## src/rtl/note_sequencer_pkg.sv

```systemverilog
`default_nettype none
// ============================================================================
// Module  : note_pkg
// Brief   : Shared constants for the note sequencer: lane codes, chart entry
//           field positions, terminator value and FSM state encoding.
// Revision: 1.0 - initial release
// ============================================================================
package note_pkg;

    localparam int ENTRY_W = 10;
    localparam int STEP_W  = 6;
    localparam int COUNT_W = 8;

    // Lane codes driven on key_address
    localparam logic [1:0] LANE_REST = 2'b00;
    localparam logic [1:0] LANE_DO   = 2'b01;
    localparam logic [1:0] LANE_RE   = 2'b10;
    localparam logic [1:0] LANE_MI   = 2'b11;

    // Chart entry field positions: [9:8] lane, [7:4] hold, [3:0] gap
    localparam int LANE_MSB = 9;
    localparam int LANE_LSB = 8;
    localparam int HOLD_MSB = 7;
    localparam int HOLD_LSB = 4;
    localparam int GAP_MSB  = 3;
    localparam int GAP_LSB  = 0;

    localparam logic [ENTRY_W-1:0] ENTRY_TERMINATOR = '0;

    // Sequencer state encoding
    localparam logic [2:0] ST_IDLE  = 3'd0;
    localparam logic [2:0] ST_LOAD  = 3'd1;
    localparam logic [2:0] ST_NOTE  = 3'd2;
    localparam logic [2:0] ST_GAP   = 3'd3;
    localparam logic [2:0] ST_DRAIN = 3'd4;
    localparam logic [2:0] ST_DONE  = 3'd5;

    // Packs a chart entry from its three fields
    function automatic logic [ENTRY_W-1:0] make_entry(input logic [1:0] lane,
                                                      input logic [3:0] hold,
                                                      input logic [3:0] gap);
        return {lane, hold, gap};
    endfunction

endpackage
`default_nettype wire

```

## src/rtl/note_sequencer_if.sv

```systemverilog
`default_nettype none
// ============================================================================
// Module  : note_sequencer_if
// Brief   : Control/display bundle between game control, the note sequencer
//           and the lane display calculator.
// Revision: 1.0 - initial release
// ============================================================================
interface note_sequencer_if;

    logic       tick;
    logic       start;
    logic       pause;
    logic       wren;
    logic [1:0] key_address;
    logic [5:0] step;
    logic       busy;
    logic       song_done;

    // Game-control side: drives timing and keys, observes the sequencer
    modport master (
        output tick, start, pause,
        input  wren, key_address, step, busy, song_done
    );

    // Sequencer side
    modport slave (
        input  tick, start, pause,
        output wren, key_address, step, busy, song_done
    );

endinterface
`default_nettype wire

```

## src/rtl/note_sequencer_chart_rom.sv

```systemverilog
`default_nettype none
// ============================================================================
// Module  : note_chart_rom
// Brief   : Combinational song chart, step index -> 10-bit chart entry.
//           A replacement chart can be supplied through TEST_CHART.
// Revision: 1.0 - initial release
// ============================================================================
module note_chart_rom
    import note_pkg::*;
#(
    parameter int                          CHART_DEPTH    = 64,
    parameter bit                          USE_TEST_CHART = 1'b0,
    parameter logic [CHART_DEPTH*ENTRY_W-1:0] TEST_CHART  = '0
)(
    input  wire logic [STEP_W-1:0]  i_addr,
    output logic      [ENTRY_W-1:0] o_entry
);

    if (USE_TEST_CHART) begin : g_test_chart
        // Externally supplied chart, entry n at bits [n*10 +: 10]
        always_comb begin
            o_entry = TEST_CHART[i_addr*ENTRY_W +: ENTRY_W];
        end
    end else begin : g_song_chart
        // Built-in song table; everything past the last note is a terminator
        always_comb begin
            o_entry = ENTRY_TERMINATOR;
            case (i_addr)
                6'd0:  o_entry = make_entry(LANE_MI, 4'd8, 4'd2);
                6'd1:  o_entry = make_entry(LANE_MI, 4'd8, 4'd2);
                6'd2:  o_entry = make_entry(LANE_RE, 4'd8, 4'd2);
                6'd3:  o_entry = make_entry(LANE_DO, 4'd8, 4'd2);
                6'd4:  o_entry = make_entry(LANE_DO, 4'd8, 4'd2);
                6'd5:  o_entry = make_entry(LANE_RE, 4'd8, 4'd2);
                6'd6:  o_entry = make_entry(LANE_MI, 4'd12, 4'd0);
                6'd7:  o_entry = make_entry(LANE_RE, 4'd4, 4'd2);
                6'd8:  o_entry = make_entry(LANE_RE, 4'd15, 4'd6);
                6'd9:  o_entry = make_entry(LANE_MI, 4'd8, 4'd2);
                6'd10: o_entry = make_entry(LANE_RE, 4'd8, 4'd2);
                6'd11: o_entry = make_entry(LANE_DO, 4'd15, 4'd8);
                default: o_entry = ENTRY_TERMINATOR;
            endcase
        end
    end

endmodule
`default_nettype wire

```

## src/rtl/note_sequencer.sv

```systemverilog
`default_nettype none
// ============================================================================
// Module  : note_sequencer
// Brief   : Steps through the song chart on the scroll tick, emitting lane
//           codes (note hold, rest gap) and a final drain of rest ticks.
// Revision: 1.0 - initial release
// ============================================================================
module note_sequencer
    import note_pkg::*;
#(
    parameter int                             CHART_DEPTH    = 64,
    parameter int                             DRAIN_TICKS    = 120,
    parameter bit                             USE_TEST_CHART = 1'b0,
    parameter logic [CHART_DEPTH*ENTRY_W-1:0] TEST_CHART     = '0
)(
    input  wire logic       clock,
    input  wire logic       resetn,
    note_sequencer_if.slave bus
);

    logic [2:0]         r_state;
    logic [COUNT_W-1:0] r_count;
    logic [STEP_W-1:0]  r_step;
    logic [1:0]         r_key;
    logic               r_wren;

    logic [ENTRY_W-1:0] w_entry;
    logic [1:0]         w_lane;
    logic [3:0]         w_hold;
    logic [3:0]         w_gap;
    logic               w_tick;
    logic               w_last;
    logic               w_expire;

    note_chart_rom #(
        .CHART_DEPTH    (CHART_DEPTH),
        .USE_TEST_CHART (USE_TEST_CHART),
        .TEST_CHART     (TEST_CHART)
    ) u_chart_rom (
        .i_addr  (r_step),
        .o_entry (w_entry)
    );

    // Step is stable through NOTE/GAP, so the ROM output is the live entry
    assign w_lane   = w_entry[LANE_MSB:LANE_LSB];
    assign w_hold   = (w_entry[HOLD_MSB:HOLD_LSB] == 4'd0) ? 4'd1 : w_entry[HOLD_MSB:HOLD_LSB];
    assign w_gap    = w_entry[GAP_MSB:GAP_LSB];
    assign w_tick   = bus.tick & ~bus.pause;
    assign w_last   = (r_step == STEP_W'(CHART_DEPTH - 1));
    assign w_expire = w_tick && (r_count == COUNT_W'(1));

    // Sequencer FSM with registered display outputs
    always_ff @(posedge clock or negedge resetn) begin
        if (!resetn) begin
            r_state <= ST_IDLE;
            r_count <= '0;
            r_step  <= '0;
            r_key   <= LANE_REST;
            r_wren  <= 1'b1;
        end else begin
            case (r_state)
                ST_IDLE, ST_DONE: begin
                    if (bus.start) begin
                        r_step  <= '0;
                        r_wren  <= 1'b0;
                        r_state <= ST_LOAD;
                    end
                end
                ST_LOAD: begin
                    // key_address holds through LOAD so back-to-back notes do not blink
                    if (w_entry == ENTRY_TERMINATOR) begin
                        r_count <= COUNT_W'(DRAIN_TICKS);
                        r_key   <= LANE_REST;
                        r_state <= ST_DRAIN;
                    end else begin
                        r_count <= COUNT_W'(w_hold);
                        r_key   <= w_lane;
                        r_state <= ST_NOTE;
                    end
                end
                ST_NOTE, ST_GAP: begin
                    if (w_expire) begin
                        if (r_state == ST_NOTE && w_gap != 4'd0) begin
                            r_count <= COUNT_W'(w_gap);
                            r_key   <= LANE_REST;
                            r_state <= ST_GAP;
                        end else if (w_last) begin
                            r_count <= COUNT_W'(DRAIN_TICKS);
                            r_key   <= LANE_REST;
                            r_state <= ST_DRAIN;
                        end else begin
                            r_step  <= r_step + STEP_W'(1);
                            r_state <= ST_LOAD;
                        end
                    end else if (w_tick) begin
                        r_count <= r_count - COUNT_W'(1);
                    end
                end
                ST_DRAIN: begin
                    if (w_expire) begin
                        r_key   <= LANE_REST;
                        r_wren  <= 1'b1;
                        r_state <= ST_DONE;
                    end else if (w_tick) begin
                        r_count <= r_count - COUNT_W'(1);
                    end
                end
                default: begin
                    r_state <= ST_IDLE;
                    r_key   <= LANE_REST;
                    r_wren  <= 1'b1;
                end
            endcase
        end
    end

    assign bus.wren        = r_wren;
    assign bus.key_address = r_key;
    assign bus.step        = r_step;
    assign bus.busy        = (r_state != ST_IDLE) && (r_state != ST_DONE);
    assign bus.song_done   = (r_state == ST_DONE);

endmodule
`default_nettype wire

```

## src/flat_wrapper.sv

```systemverilog
// flat-port wrapper written by rule: the top's interface ports become plain ports
module note_sequencer_flat import note_pkg::*;
#(
    parameter int                             CHART_DEPTH    = 64,
    parameter int                             DRAIN_TICKS    = 120,
    parameter bit                             USE_TEST_CHART = 1'b0,
    parameter logic [CHART_DEPTH*ENTRY_W-1:0] TEST_CHART     = '0
)
  (clock, resetn, bus_tick, bus_start, bus_pause, bus_wren, bus_key_address, bus_step, bus_busy, bus_song_done);
  note_sequencer_if bus_i ();
  input  wire logic clock;
  input  wire logic resetn;
  input wire logic [$bits(bus_i.tick)-1:0] bus_tick;
  input wire logic [$bits(bus_i.start)-1:0] bus_start;
  input wire logic [$bits(bus_i.pause)-1:0] bus_pause;
  output wire logic [$bits(bus_i.wren)-1:0] bus_wren;
  output wire logic [$bits(bus_i.key_address)-1:0] bus_key_address;
  output wire logic [$bits(bus_i.step)-1:0] bus_step;
  output wire logic [$bits(bus_i.busy)-1:0] bus_busy;
  output wire logic [$bits(bus_i.song_done)-1:0] bus_song_done;
  assign bus_i.tick = bus_tick;
  assign bus_i.start = bus_start;
  assign bus_i.pause = bus_pause;
  assign bus_wren = bus_i.wren;
  assign bus_key_address = bus_i.key_address;
  assign bus_step = bus_i.step;
  assign bus_busy = bus_i.busy;
  assign bus_song_done = bus_i.song_done;
  note_sequencer #(.CHART_DEPTH(CHART_DEPTH), .DRAIN_TICKS(DRAIN_TICKS), .USE_TEST_CHART(USE_TEST_CHART), .TEST_CHART(TEST_CHART)) u_core (.clock(clock), .resetn(resetn), .bus(bus_i));
endmodule
```

## config.mk

```make
export PLATFORM = ihp-sg13g2
export DESIGN_NAME = note_sequencer_flat
export DESIGN_NICKNAME = d
export VERILOG_FILES = /design/src/rtl/note_sequencer_pkg.sv /design/src/rtl/note_sequencer_if.sv /design/src/rtl/note_sequencer_chart_rom.sv /design/src/rtl/note_sequencer.sv /design/src/flat_wrapper.sv
export SDC_FILE = /design/constraint.sdc
export NUM_CORES = 1
export LEC_CHECK = 0
export ABC_AREA = 0
export BUFFER_PORTS_ARGS = -buffer_cell sg13g2_buf_2
export CORE_MARGIN = 20
export CORE_UTILIZATION = 54
export CTS_BUF_LIST = sg13g2_buf_8
export CTS_CLUSTER_DIAMETER = 60
export DETAILED_ROUTE_END_ITERATION = 8
export HOLD_SLACK_MARGIN = 0.06
export PLACE_DENSITY_LB_ADDON = 0.25
export RECOVER_POWER = 100
export REMOVE_ABC_BUFFERS = 1
export SLEW_MARGIN = 20
export SYNTH_ARGS = -nofsm -noshare
export SYNTH_HDL_FRONTEND = slang
export SYNTH_SLANG_ARGS = --single-unit
export TNS_END_PERCENT = 5
```

## constraint.sdc

```tcl
create_clock -name clock -period 2.3 [get_ports clock]
set_input_delay 0.115 -clock clock [delete_from_list [all_inputs] [get_ports clock]]
set_output_delay 0.115 -clock clock [all_outputs]
set_load 0.01 [all_outputs]
```

# --- After elaboration in Yosys (flattened, before gate mapping) ---
# Memory sizes are Yosys's and may differ from the RTL's.
# Cells that the tools add are included.
word_totals:
  reg_bits: 20
  memories: 1
  mem_bits_ro: 144
  out_inout_bits: 11
  wordCells: 77
  input_bits: 5
mem_list:
  columns: ["name", "depth", "word_bits", "rd", "rd_clocked_by_memory_dff", "write_ports", "line_no", "text"]
  rows:
  - ["(name not given)", 16, 9, 1, 0, 0, "note_sequencer_chart_rom.sv:28", "case (i_addr)"]
classes:
  n_eq_ne: 16
  n_addsub: 2
  reduce_logical: 19
  mux: 30
  bitwise: 4
op_table:
  columns: ["op", "count"]
  rows:
  - ["2-to-1 mux 8 bit", 5]
  - ["2-to-1 mux 6 bit", 4]
  - ["one-hot mux 8 bit (3 select lines)", 1]
  - ["2-to-1 mux 3 bit", 6]
  - ["one-hot mux 3 bit (4 select lines)", 1]
  - ["one-hot mux 6 bit (2 select lines)", 1]
  - ["logical NOT 10 bit", 1]
  - ["2-to-1 mux 10 bit", 1]
  - ["2-to-1 mux 2 bit", 5]
  - ["AND reduction 3 bit", 3]
  - ["equality test 8 x 1 -> 1 bit, second input constant", 1]
  - ["!= test 2 bit, second input constant", 4]
  - ["one-hot mux 2 bit (4 select lines)", 1]
  - ["subtractor 8 x 1 -> 8 bit, second input constant", 1]
  - ["2-to-1 mux 7 bit", 1]
  - ["adder 6 x 1 -> 6 bit, second input constant", 1]
  - ["equality test 3 x 2 -> 1 bit, second input constant", 2]
  - ["equality test 3 bit, second input constant", 2]
  - ["equality test 6 bit, second input constant", 1]
  - ["nonzero test 3 bit", 2]
  - ["AND reduction 5 bit", 1]
  - ["logical NOT 4 bit", 1]
  - ["2-to-1 mux 4 bit", 1]
  - ["!= test 2 x 1 -> 1 bit, second input constant", 2]
  - ["other kinds (16)", 22]

# --- Longest topological paths before layout ---
# Gate-level depths: netlist (run 1).
logic_depth:
  depth_word: 7
  ltp_mapped: 7
  mapped_depth_nobuf: 6

# --- Modules after synthesis ---
# A second synthesis (run 1) with hierarchy kept.
hier_totals:
  cells_unflattened: 214
  hier_area_um2: 2824.7
modules_own_cells:
  columns: ["mod", "area_per_inst_um2", "cells_each", "n_inst", "seq_area_each_um2"]
  rows:
  - ["note_sequencer", 2585.3, 186, 1, 979.8]
  - ["note_chart_rom", 239.5, 28, 1, 0.0]

# --- Worst setup path before layout (run 1) ---
# Ideal clock, no wire load.
synth_path:
  path_kind: "reg-to-reg"
  from: "register u_core.r_count[2]"
  to: "register u_core.r_step[3], in the netlist u_core.bus.step[3]"
  path_slack_ps: 1055
  stages_incl_launch_ff: 7
  period_less_slack_ps: 1245
  arrival_ps: 1126
  path_buffers: 0
  required_time_ps: 2181
  setup_time_ps: 119
  path_cell_list: "dfrbpq_1 > nor4_2 > nand4_1 > nor3_1 > o21ai_1 > a21o_1 > a21o_1"
synth_via:
  elab_chain_cells: 4
synth_lines:
  columns: ["item", "line_no", "text"]
  rows:
  - ["start, declared", "note_sequencer.sv:22", "logic [COUNT_W-1:0] r_count;"]
  - ["start signal, assigned", "note_sequencer.sv:72", "r_count <= COUNT_W'(DRAIN_TICKS);"]
  - ["start signal, assigned", "note_sequencer.sv:76", "r_count <= COUNT_W'(w_hold);"]
  - ["start signal, assigned", "note_sequencer.sv:84", "r_count <= COUNT_W'(w_gap);"]
  - ["equality test 8 x 1 -> 1 bit", "note_sequencer.sv:50", "assign w_expire = w_tick && (r_count == COUNT_W'(1));"]
  - ["logical AND 1 bit", "note_sequencer.sv:50", null]
  - ["!= test 2 x 1 -> 1 bit (no line)", null, null]
  - ["AND reduction 5 bit (no line)", null, null]
  - ["end signal, assigned", "note_sequencer.sv:92", "r_step <= r_step + STEP_W'(1);"]
  - ["end, declared", "note_sequencer.sv:23", "logic [STEP_W-1:0] r_step;"]
# No other way between the ends.
# A chain may end at the register's enable or synchronous reset.

# --- Worst setup path in the final report (run 1) ---
layout_path:
  from: "register u_core.r_count[2]"
  to: "register u_core.r_count[4]"
layout_via:
  elab_chain_cells: 4
  elab_cells_between_ends: 10
  classes_between: "add/sub (1); eq/ne (3); mux (4); reduce/logical (2)"
layout_lines:
  columns: ["item", "line_no", "text"]
  rows:
  - ["subtractor 8 x 1 -> 8 bit / equality test 8 x 1 -> 1 bit (equally long branches)", "note_sequencer.sv:96, note_sequencer.sv:105, note_sequencer.sv:50", null]
  - ["2-to-1 mux 8 bit / logical AND 1 bit (equally long branches)", "note_sequencer.sv:95, note_sequencer.sv:104, note_sequencer.sv:50", null]
  - ["2-to-1 mux 8 bit, or another cell as far along", "note_sequencer.sv:100", "if (w_expire) begin"]
  - ["one-hot mux 8 bit (3 select lines) / AND reduction 3 bit (equally long branches)", null, null]
# Several ways; a longest one is shown, not always the timed one. The select of a mux whose other input is x is not followed.

==> flow_metrics.py, run 1 <==
metrics = {
    "timing": {
        "fin_crit_ns": 1.72,
        "tightest_slew_ns": 0.398,
        "drv_fanout": 0,
        "setup_viol": 0,
        "slew_headroom_pct": 84.1,
        "timing.setup.tns_ns": 0,
        "clock_skew_ns": 0.00257,
        "rsz0062_at_grt": "no",
        "final_hold_viol_count": 0,
        "period_share_pct": 75.0,
        "maxSlewViolCount": 0,
        "fmax_mhz": 580,
    },
    "logic_synthesis": {
        "syn_avg_cell_area_um2": 13.4,
        "netlist_instances": 197,
        "ys_types": 29,
        "yosysSeqAreaShare_pct": 37.0,
        "synth_area_leaders": "dfrbpq_1, o21ai_1, nor2_1, a21o_1, nand3_1",
        "yosys_most_used_dff": "dfrbpq_1",
        "yosys_register_bits": 20,
        "ys_warn_count": 1,
        "netlist.area_leader.share_pct": 37.0,
        "syn_area_um2": 2650,
        "yosys.area.top_type": "dfrbpq_1",
    },
    "drt": {
        "via_per_inst": 6.99,
        "antenna_left": 0,
        "wirelength_mm": 5.23,
        "drtPass1Iterations": 4,
        "drc": 0,
        "route.vias.total": 1531,
        "drt_iter0_drc": 117,
        "post_drt_wl_per_cell_um": 23.9,
    },
    "clock_network": {
        "clk_path_buf_depth": 2,
        "ctsHoldBuffers": 0,
        "clk_pin_slew_ns": 0.03,
        "cts_max_level": 2,
        "clockRootBuffer": "buf_8",
        "clkLatencyLatePin_ns": 0.14,
        "cts_tree": "done",
        "numCtsBuffers": 5,
        "numClockSinks": 20,
        "cts_resized": 0,
        "postCtsSetupRepairBufs": 0,
    },
    "layout": {
        "fin_util_pct": 64.1,
        "drive_above_1_share_pct": 5.02,
        "area_growth_syn_to_layout_pct": 8.22,
        "stdcell_count": 219,
        "n_antenna_cell": 0,
        "final_nets": 226,
        "finalInstanceArea_um2": 2870,
    },
    "floorplan": {
        "core_area_um2": 4470,
        "start_util_pct": 59.2,
        "dieArea_um2": 12100,
        "ios": 16,
        "die_y_um": 110,
        "fp-row-count": 17,
        "fp.dieW_um": 110,
        "nWellTaps": 0,
    },
    "placement": {
        "dpl.hpwl_mm": 4.20,
        "globalplace.congestion": 0.494,
        "placed_cells": 214,
        "placed_area_um2": 2790,
        "io_buffers": 15,
    },
    "global_route": {
        "grt-ovfl-total": 0,
        "antenna_found_initial": 0,
        "track_usage_pct": 6.38,
        "grt_pass1_wl_mm": 8.77,
        "grt_max_degree": 9,
        "grt_pass1_vias": 1493,
    },
    "critical_path": {
        "worstSetupStartpointType": "flop",
        "cp-end-kind": "flop",
        "cp_max_fo": 8,
        "cp.arrival_ns": 1.75,
        "critPathKind": "reg2reg",
        "crit_required_ns": 2.33,
    },
    "worst_hold_path": {
        "hp-class": "in2reg",
    },
    "status": {
        "status": "complete, no violations",
    },
    "power_and_ir_drop": {
        "ir_drop_mv": 3.46,
        "p_leak_uw": 0.111,
        "power_density_nw_per_um2": 547,
    },
    "job": {
        "cap_violations": 0,
    },
}
[power breakdown]
| group | switching (uW) | internal (uW) | total, uW |
|---|---|---|---|
| clock network | 90.1 | 160 | 250 |
| registers | 76.8 | 624 | 701 |
| logic | 381 | 237 | 618 |
[cell type report]
class	count	area, um^2
inverters	10	54.4
fillers	246	1610
repair buffers	26	194
clock buffers	5	118
flip-flops and latches	20	980
multi-input cells	158	1520
[logic make-up after synthesis]
kind of cell,Yosys count,synth area share (%)
simple gates,96,33.4
compound gates,60,23.7
flops,20,37.0
buf+inv,19,4.79
xor+xnor,2,1.10
[worst max-delay path: stages, from the launching register on]
cell and delay [ns]:
dfrbpq_1 0.23, nor4_1 0.32, nand4_1 0.30, a21oi_1 0.24
a21oi_1 0.14, buf_1 0.16, nor2b_1 0.10, a21o_1 0.11
[cell usage in the layout, fill, tap and decap left out, drive strengths merged, types with 7 or more instances in the layout]
cell,Yosys,final
o21ai,27,27
nand3,14,14
a21o,12,12
nor2,23,23
inv,10,10
a21oi,13,13
nand2,11,11
nor3,7,7
buf,9,31
dfrbpq,20,20
nor2b,9,9
[metrics by stage]
step                setup slack, ns  power [uW]  hold slack (ns)
CTS                           0.797        1590            0.196
finish                        0.576        1570            0.211
global route                  0.423        1680            0.244
floorplan                      1.06        1130            0.212
detailed placement            0.799        1330            0.277
global placement              0.799        1320            0.276
[synthesized netlist by cell type, types with 2 or more instances]
master    number
o21ai_1       27
nor2_1        22
dfrbpq_1      20
nand3_1       14
a21o_1        12
a21oi_1       11
nand2_1       11
inv_1         10
buf_1          8
nor2b_1        8
nor3_1         7
and2_1         6
nand2b_1       5
nand4_1        5
nor4_1         5
a221oi_1       4
a22oi_1        4
a21oi_2        2
and4_1         2
nand3b_1       2
or2_1          2
or4_1          2
xnor2_1        2
[flip-flops by register name, summed over array words and instances, names as in the netlist]
signal,cells
u_core.bus.key_address,2
u_core.bus.step,6
u_core.bus.wren,1
u_core.r_count,8
u_core.r_state,3
[routing by layer]
metal   track usage, %  wire length (um)  vias to the layer above
Metal4               0               269                        2
Metal1               -                 -                      768
Metal5               0                17                        -
Metal3            10.8              2500                       62
Metal2            15.3              2440                      699
[worst paths after layout]
path / cells past startpoint / start / slack (ns) / endpoint
worst max register to register: 7 / u_core.r_count[2] / 0.58 / u_core.r_count[4]
min in group asynchronous: 1 / resetn / 0.26 / u_core.r_count[3]
worst min register to register: 2 / u_core.bus.key_address[1] / 0.29 / u_core.bus.key_address[1]
worst min-delay path: 3 / bus_start / 0.21 / u_core.bus.wren
max in group asynchronous: 2 / resetn / 1.74 / u_core.bus.key_address[0]
worst max-delay path: 7 / u_core.r_count[2] / 0.58 / u_core.r_count[4]
No activity file was read; power rests on OpenSTA's default activity.
==> run 2: changes to the inputs <==
- ABC_AREA: 0 -> 1
- clock period: 2.3 -> 1.5 ns (I/O delays scaled with it)
==> flow_metrics.py, run 2 <==
metrics = {
    "status": {
        "status": "complete, no violations",
    },
    "power_and_ir_drop": {
        "ir_drop_mv": 9.12,
        "p_leak_uw": 0.112,
        "power_density_nw_per_um2": 805,
    },
    "drt": {
        "drtPass1Iterations": 4,
        "antenna_left": 0,
        "via_per_inst": 5.79,
        "drt_iter0_drc": 71,
        "wirelength_mm": 4.62,
        "drc": 0,
        "route.vias.total": 1431,
        "post_drt_wl_per_cell_um": 18.7,
    },
    "layout": {
        "n_antenna_cell": 0,
        "largest_reg_flops": 8,
        "final_common_cell": "nand2_1",
        "area_growth_syn_to_layout_pct": 9.20,
        "most-common-layout-cells": "nand2_1, nor2_1, inv_1, dfrbpq_1, o21ai_1",
        "drive_above_1_share_pct": 12.1,
        "fillers": 242,
        "final_nets": 254,
        "top_register": "u_core.r_count",
    },
    "global_route": {
        "grt_pass1_vias": 1418,
        "grt_pass1_wl_mm": 7.91,
        "antenna_found_initial": 0,
        "grt-ovfl-total": 0,
        "track_usage_pct": 5.64,
        "grt_max_degree": 9,
    },
    "critical_path": {
        "cp-end-kind": "flop",
        "r2r_start": "u_core.r_state[1]",
        "max_stage_delay_ns": 0.23,
        "critPathKind": "reg2reg",
        "startpoint": "u_core.r_state[1]",
        "cp_max_fo": 8,
        "crit_required_ns": 1.52,
        "crit_family": "simple AND/OR/NAND/NOR gates",
        "crit_chain": "inv_4, nor2_2, nand3_1, nor2_2, nor3_2, nor2b_2, inv_4, nand2_1, nand2_1",
        "r2r-end": "u_core.r_count[1]",
        "reg2reg_depth": 9,
        "cp_num_buf_inv": 2,
        "cp.arrival_ns": 1.34,
        "r2r_slack_ns": 0.18,
        "worstSetupStartpointType": "flop",
        "crit_path_top_delay_cell": "dfrbpq_1",
    },
    "logic_synthesis": {
        "netlist_top_cells_count": "nand2_1, nor2_1, inv_1, dfrbpq_1, o21ai_1",
        "syn_avg_cell_area_um2": 11.8,
        "synth_area_leaders": "dfrbpq_1, nand2_1, nor2_1, o21ai_1, inv_1",
        "netlist.area_leader.share_pct": 37.1,
        "yosysSeqAreaShare_pct": 37.1,
        "ys_types": 20,
        "yosysMostFrequentCell": "nand2_1",
        "yosys_most_used_dff": "dfrbpq_1",
        "syn_area_um2": 2640,
        "yosys_register_bits": 20,
        "ys_warn_count": 1,
        "yosys.area.top_type": "dfrbpq_1",
        "netlist_instances": 224,
    },
    "timing": {
        "final_hold_viol_count": 0,
        "clock_skew_ns": 0.00390,
        "setup_viol": 0,
        "fmax_mhz": 759,
        "setup_ws_ns": 0.182,
        "tightest_slew_ns": 0.254,
        "slew_headroom_pct": 89.9,
        "timing.setup.tns_ns": 0,
        "fin_crit_ns": 1.32,
        "maxSlewViolCount": 0,
        "period_share_pct": 87.8,
        "rsz0062_at_grt": "no",
        "drv_fanout": 0,
    },
    "clock_network": {
        "cts_max_level": 2,
        "clk_path_buf_depth": 2,
        "cts_tree": "done",
        "numCtsBuffers": 5,
        "ctsHoldBuffers": 0,
        "postCtsSetupRepairBufs": 0,
        "clk_pin_slew_ns": 0.03,
        "numClockSinks": 20,
        "clkLatencyLatePin_ns": 0.14,
        "cts_resized": 0,
        "clockRootBuffer": "buf_8",
    },
    "floorplan": {
        "fp.dieW_um": 110,
        "dieArea_um2": 12100,
        "fp-row-count": 17,
        "ios": 16,
        "nWellTaps": 0,
        "die_y_um": 110,
        "start_util_pct": 59.1,
        "core_area_um2": 4470,
    },
    "worst_hold_path": {
        "hp-class": "in2async",
    },
    "placement": {
        "dpl.hpwl_mm": 3.61,
        "io_buffers": 15,
        "dp_slack_ns": 0.201,
        "globalplace.congestion": 0.489,
    },
    "job": {
        "cap_violations": 0,
    },
}
-- run 2: changes by cell type after synthesis, sizes merged, moves of 9 or more --
cell and change:
o21ai -12, nor2 +14, nand2 +59, inv +20, buf -9, a21o -11, nor3 +10
-- run 2: layer usage --
metal   GRT usage, %  wire length (um)  up-vias
Metal1             -                 -      772
Metal2          15.0              2550      635
Metal3          8.45              1940       24
Metal4             0               132        0
Metal5             0                 0        -
-- run 2: cells by family after synthesis --
kind of cell           after synthesis  share of synthesized area, %
XOR/XNOR                             2                          1.10
AO/OA/AOI/OAI                       27                          9.82
flip-flops                          20                          37.1
buffers and inverters               30                          6.87
AND/OR/NAND/NOR                    145                          45.1
-- run 2: final cells by class --
type / count / area [um^2] / share of cell area (%)
clock buffers: 5 / 118 / 4.09
inverters: 30 / 181 / 6.29
multi-input cells: 174 / 1470 / 50.8
flip-flops and latches: 20 / 980 / 34.0
repair buffers: 18 / 140 / 4.84
-- run 2: where the power goes --
group | internal [uW] | switching, uW | total [uW]
sequential | 970 | 97.8 | 1070
combinational | 303 | 566 | 869
clock | 245 | 139 | 384
total | 1520 | 803 | 2320
-- run 2: per-stage QoR --
stage	instance area (um^2)	std cells	total power (uW)	hold WS [ns]	util, %
global route	2880	247	2510	0.201	64.5
detailed placement	2800	242	1960	0.285	62.6
floorplan	2640	224	1720	0.172	-
finish	2880	247	2320	0.196	64.5
global placement	2800	242	1950	0.277	62.6
CTS	2920	247	2350	0.140	65.2
-- run 2: worst register-to-register path, stage delays in order, from the launching register on --
cell      delay, ns
dfrbpq_1       0.23
inv_4          0.05
nor2_2         0.16
nand3_1        0.15
nor2_2         0.15
nor3_2         0.09
nor2b_2        0.19
inv_4          0.07
nand2_1        0.05
nand2_1        0.06
-- run 2: worst max-delay path by stage --
stage / end / slack [ns] / depth (start not counted)
floorplan: u_core.r_count[4] / 0.43 / 9
global placement: u_core.r_count[3] / 0.20 / 9
detailed placement: u_core.r_count[4] / 0.20 / 9
CTS: u_core.r_count[1] / 0.18 / 9
global route: u_core.r_count[6] / 0.03 / 10
finish: u_core.r_count[1] / 0.18 / 9
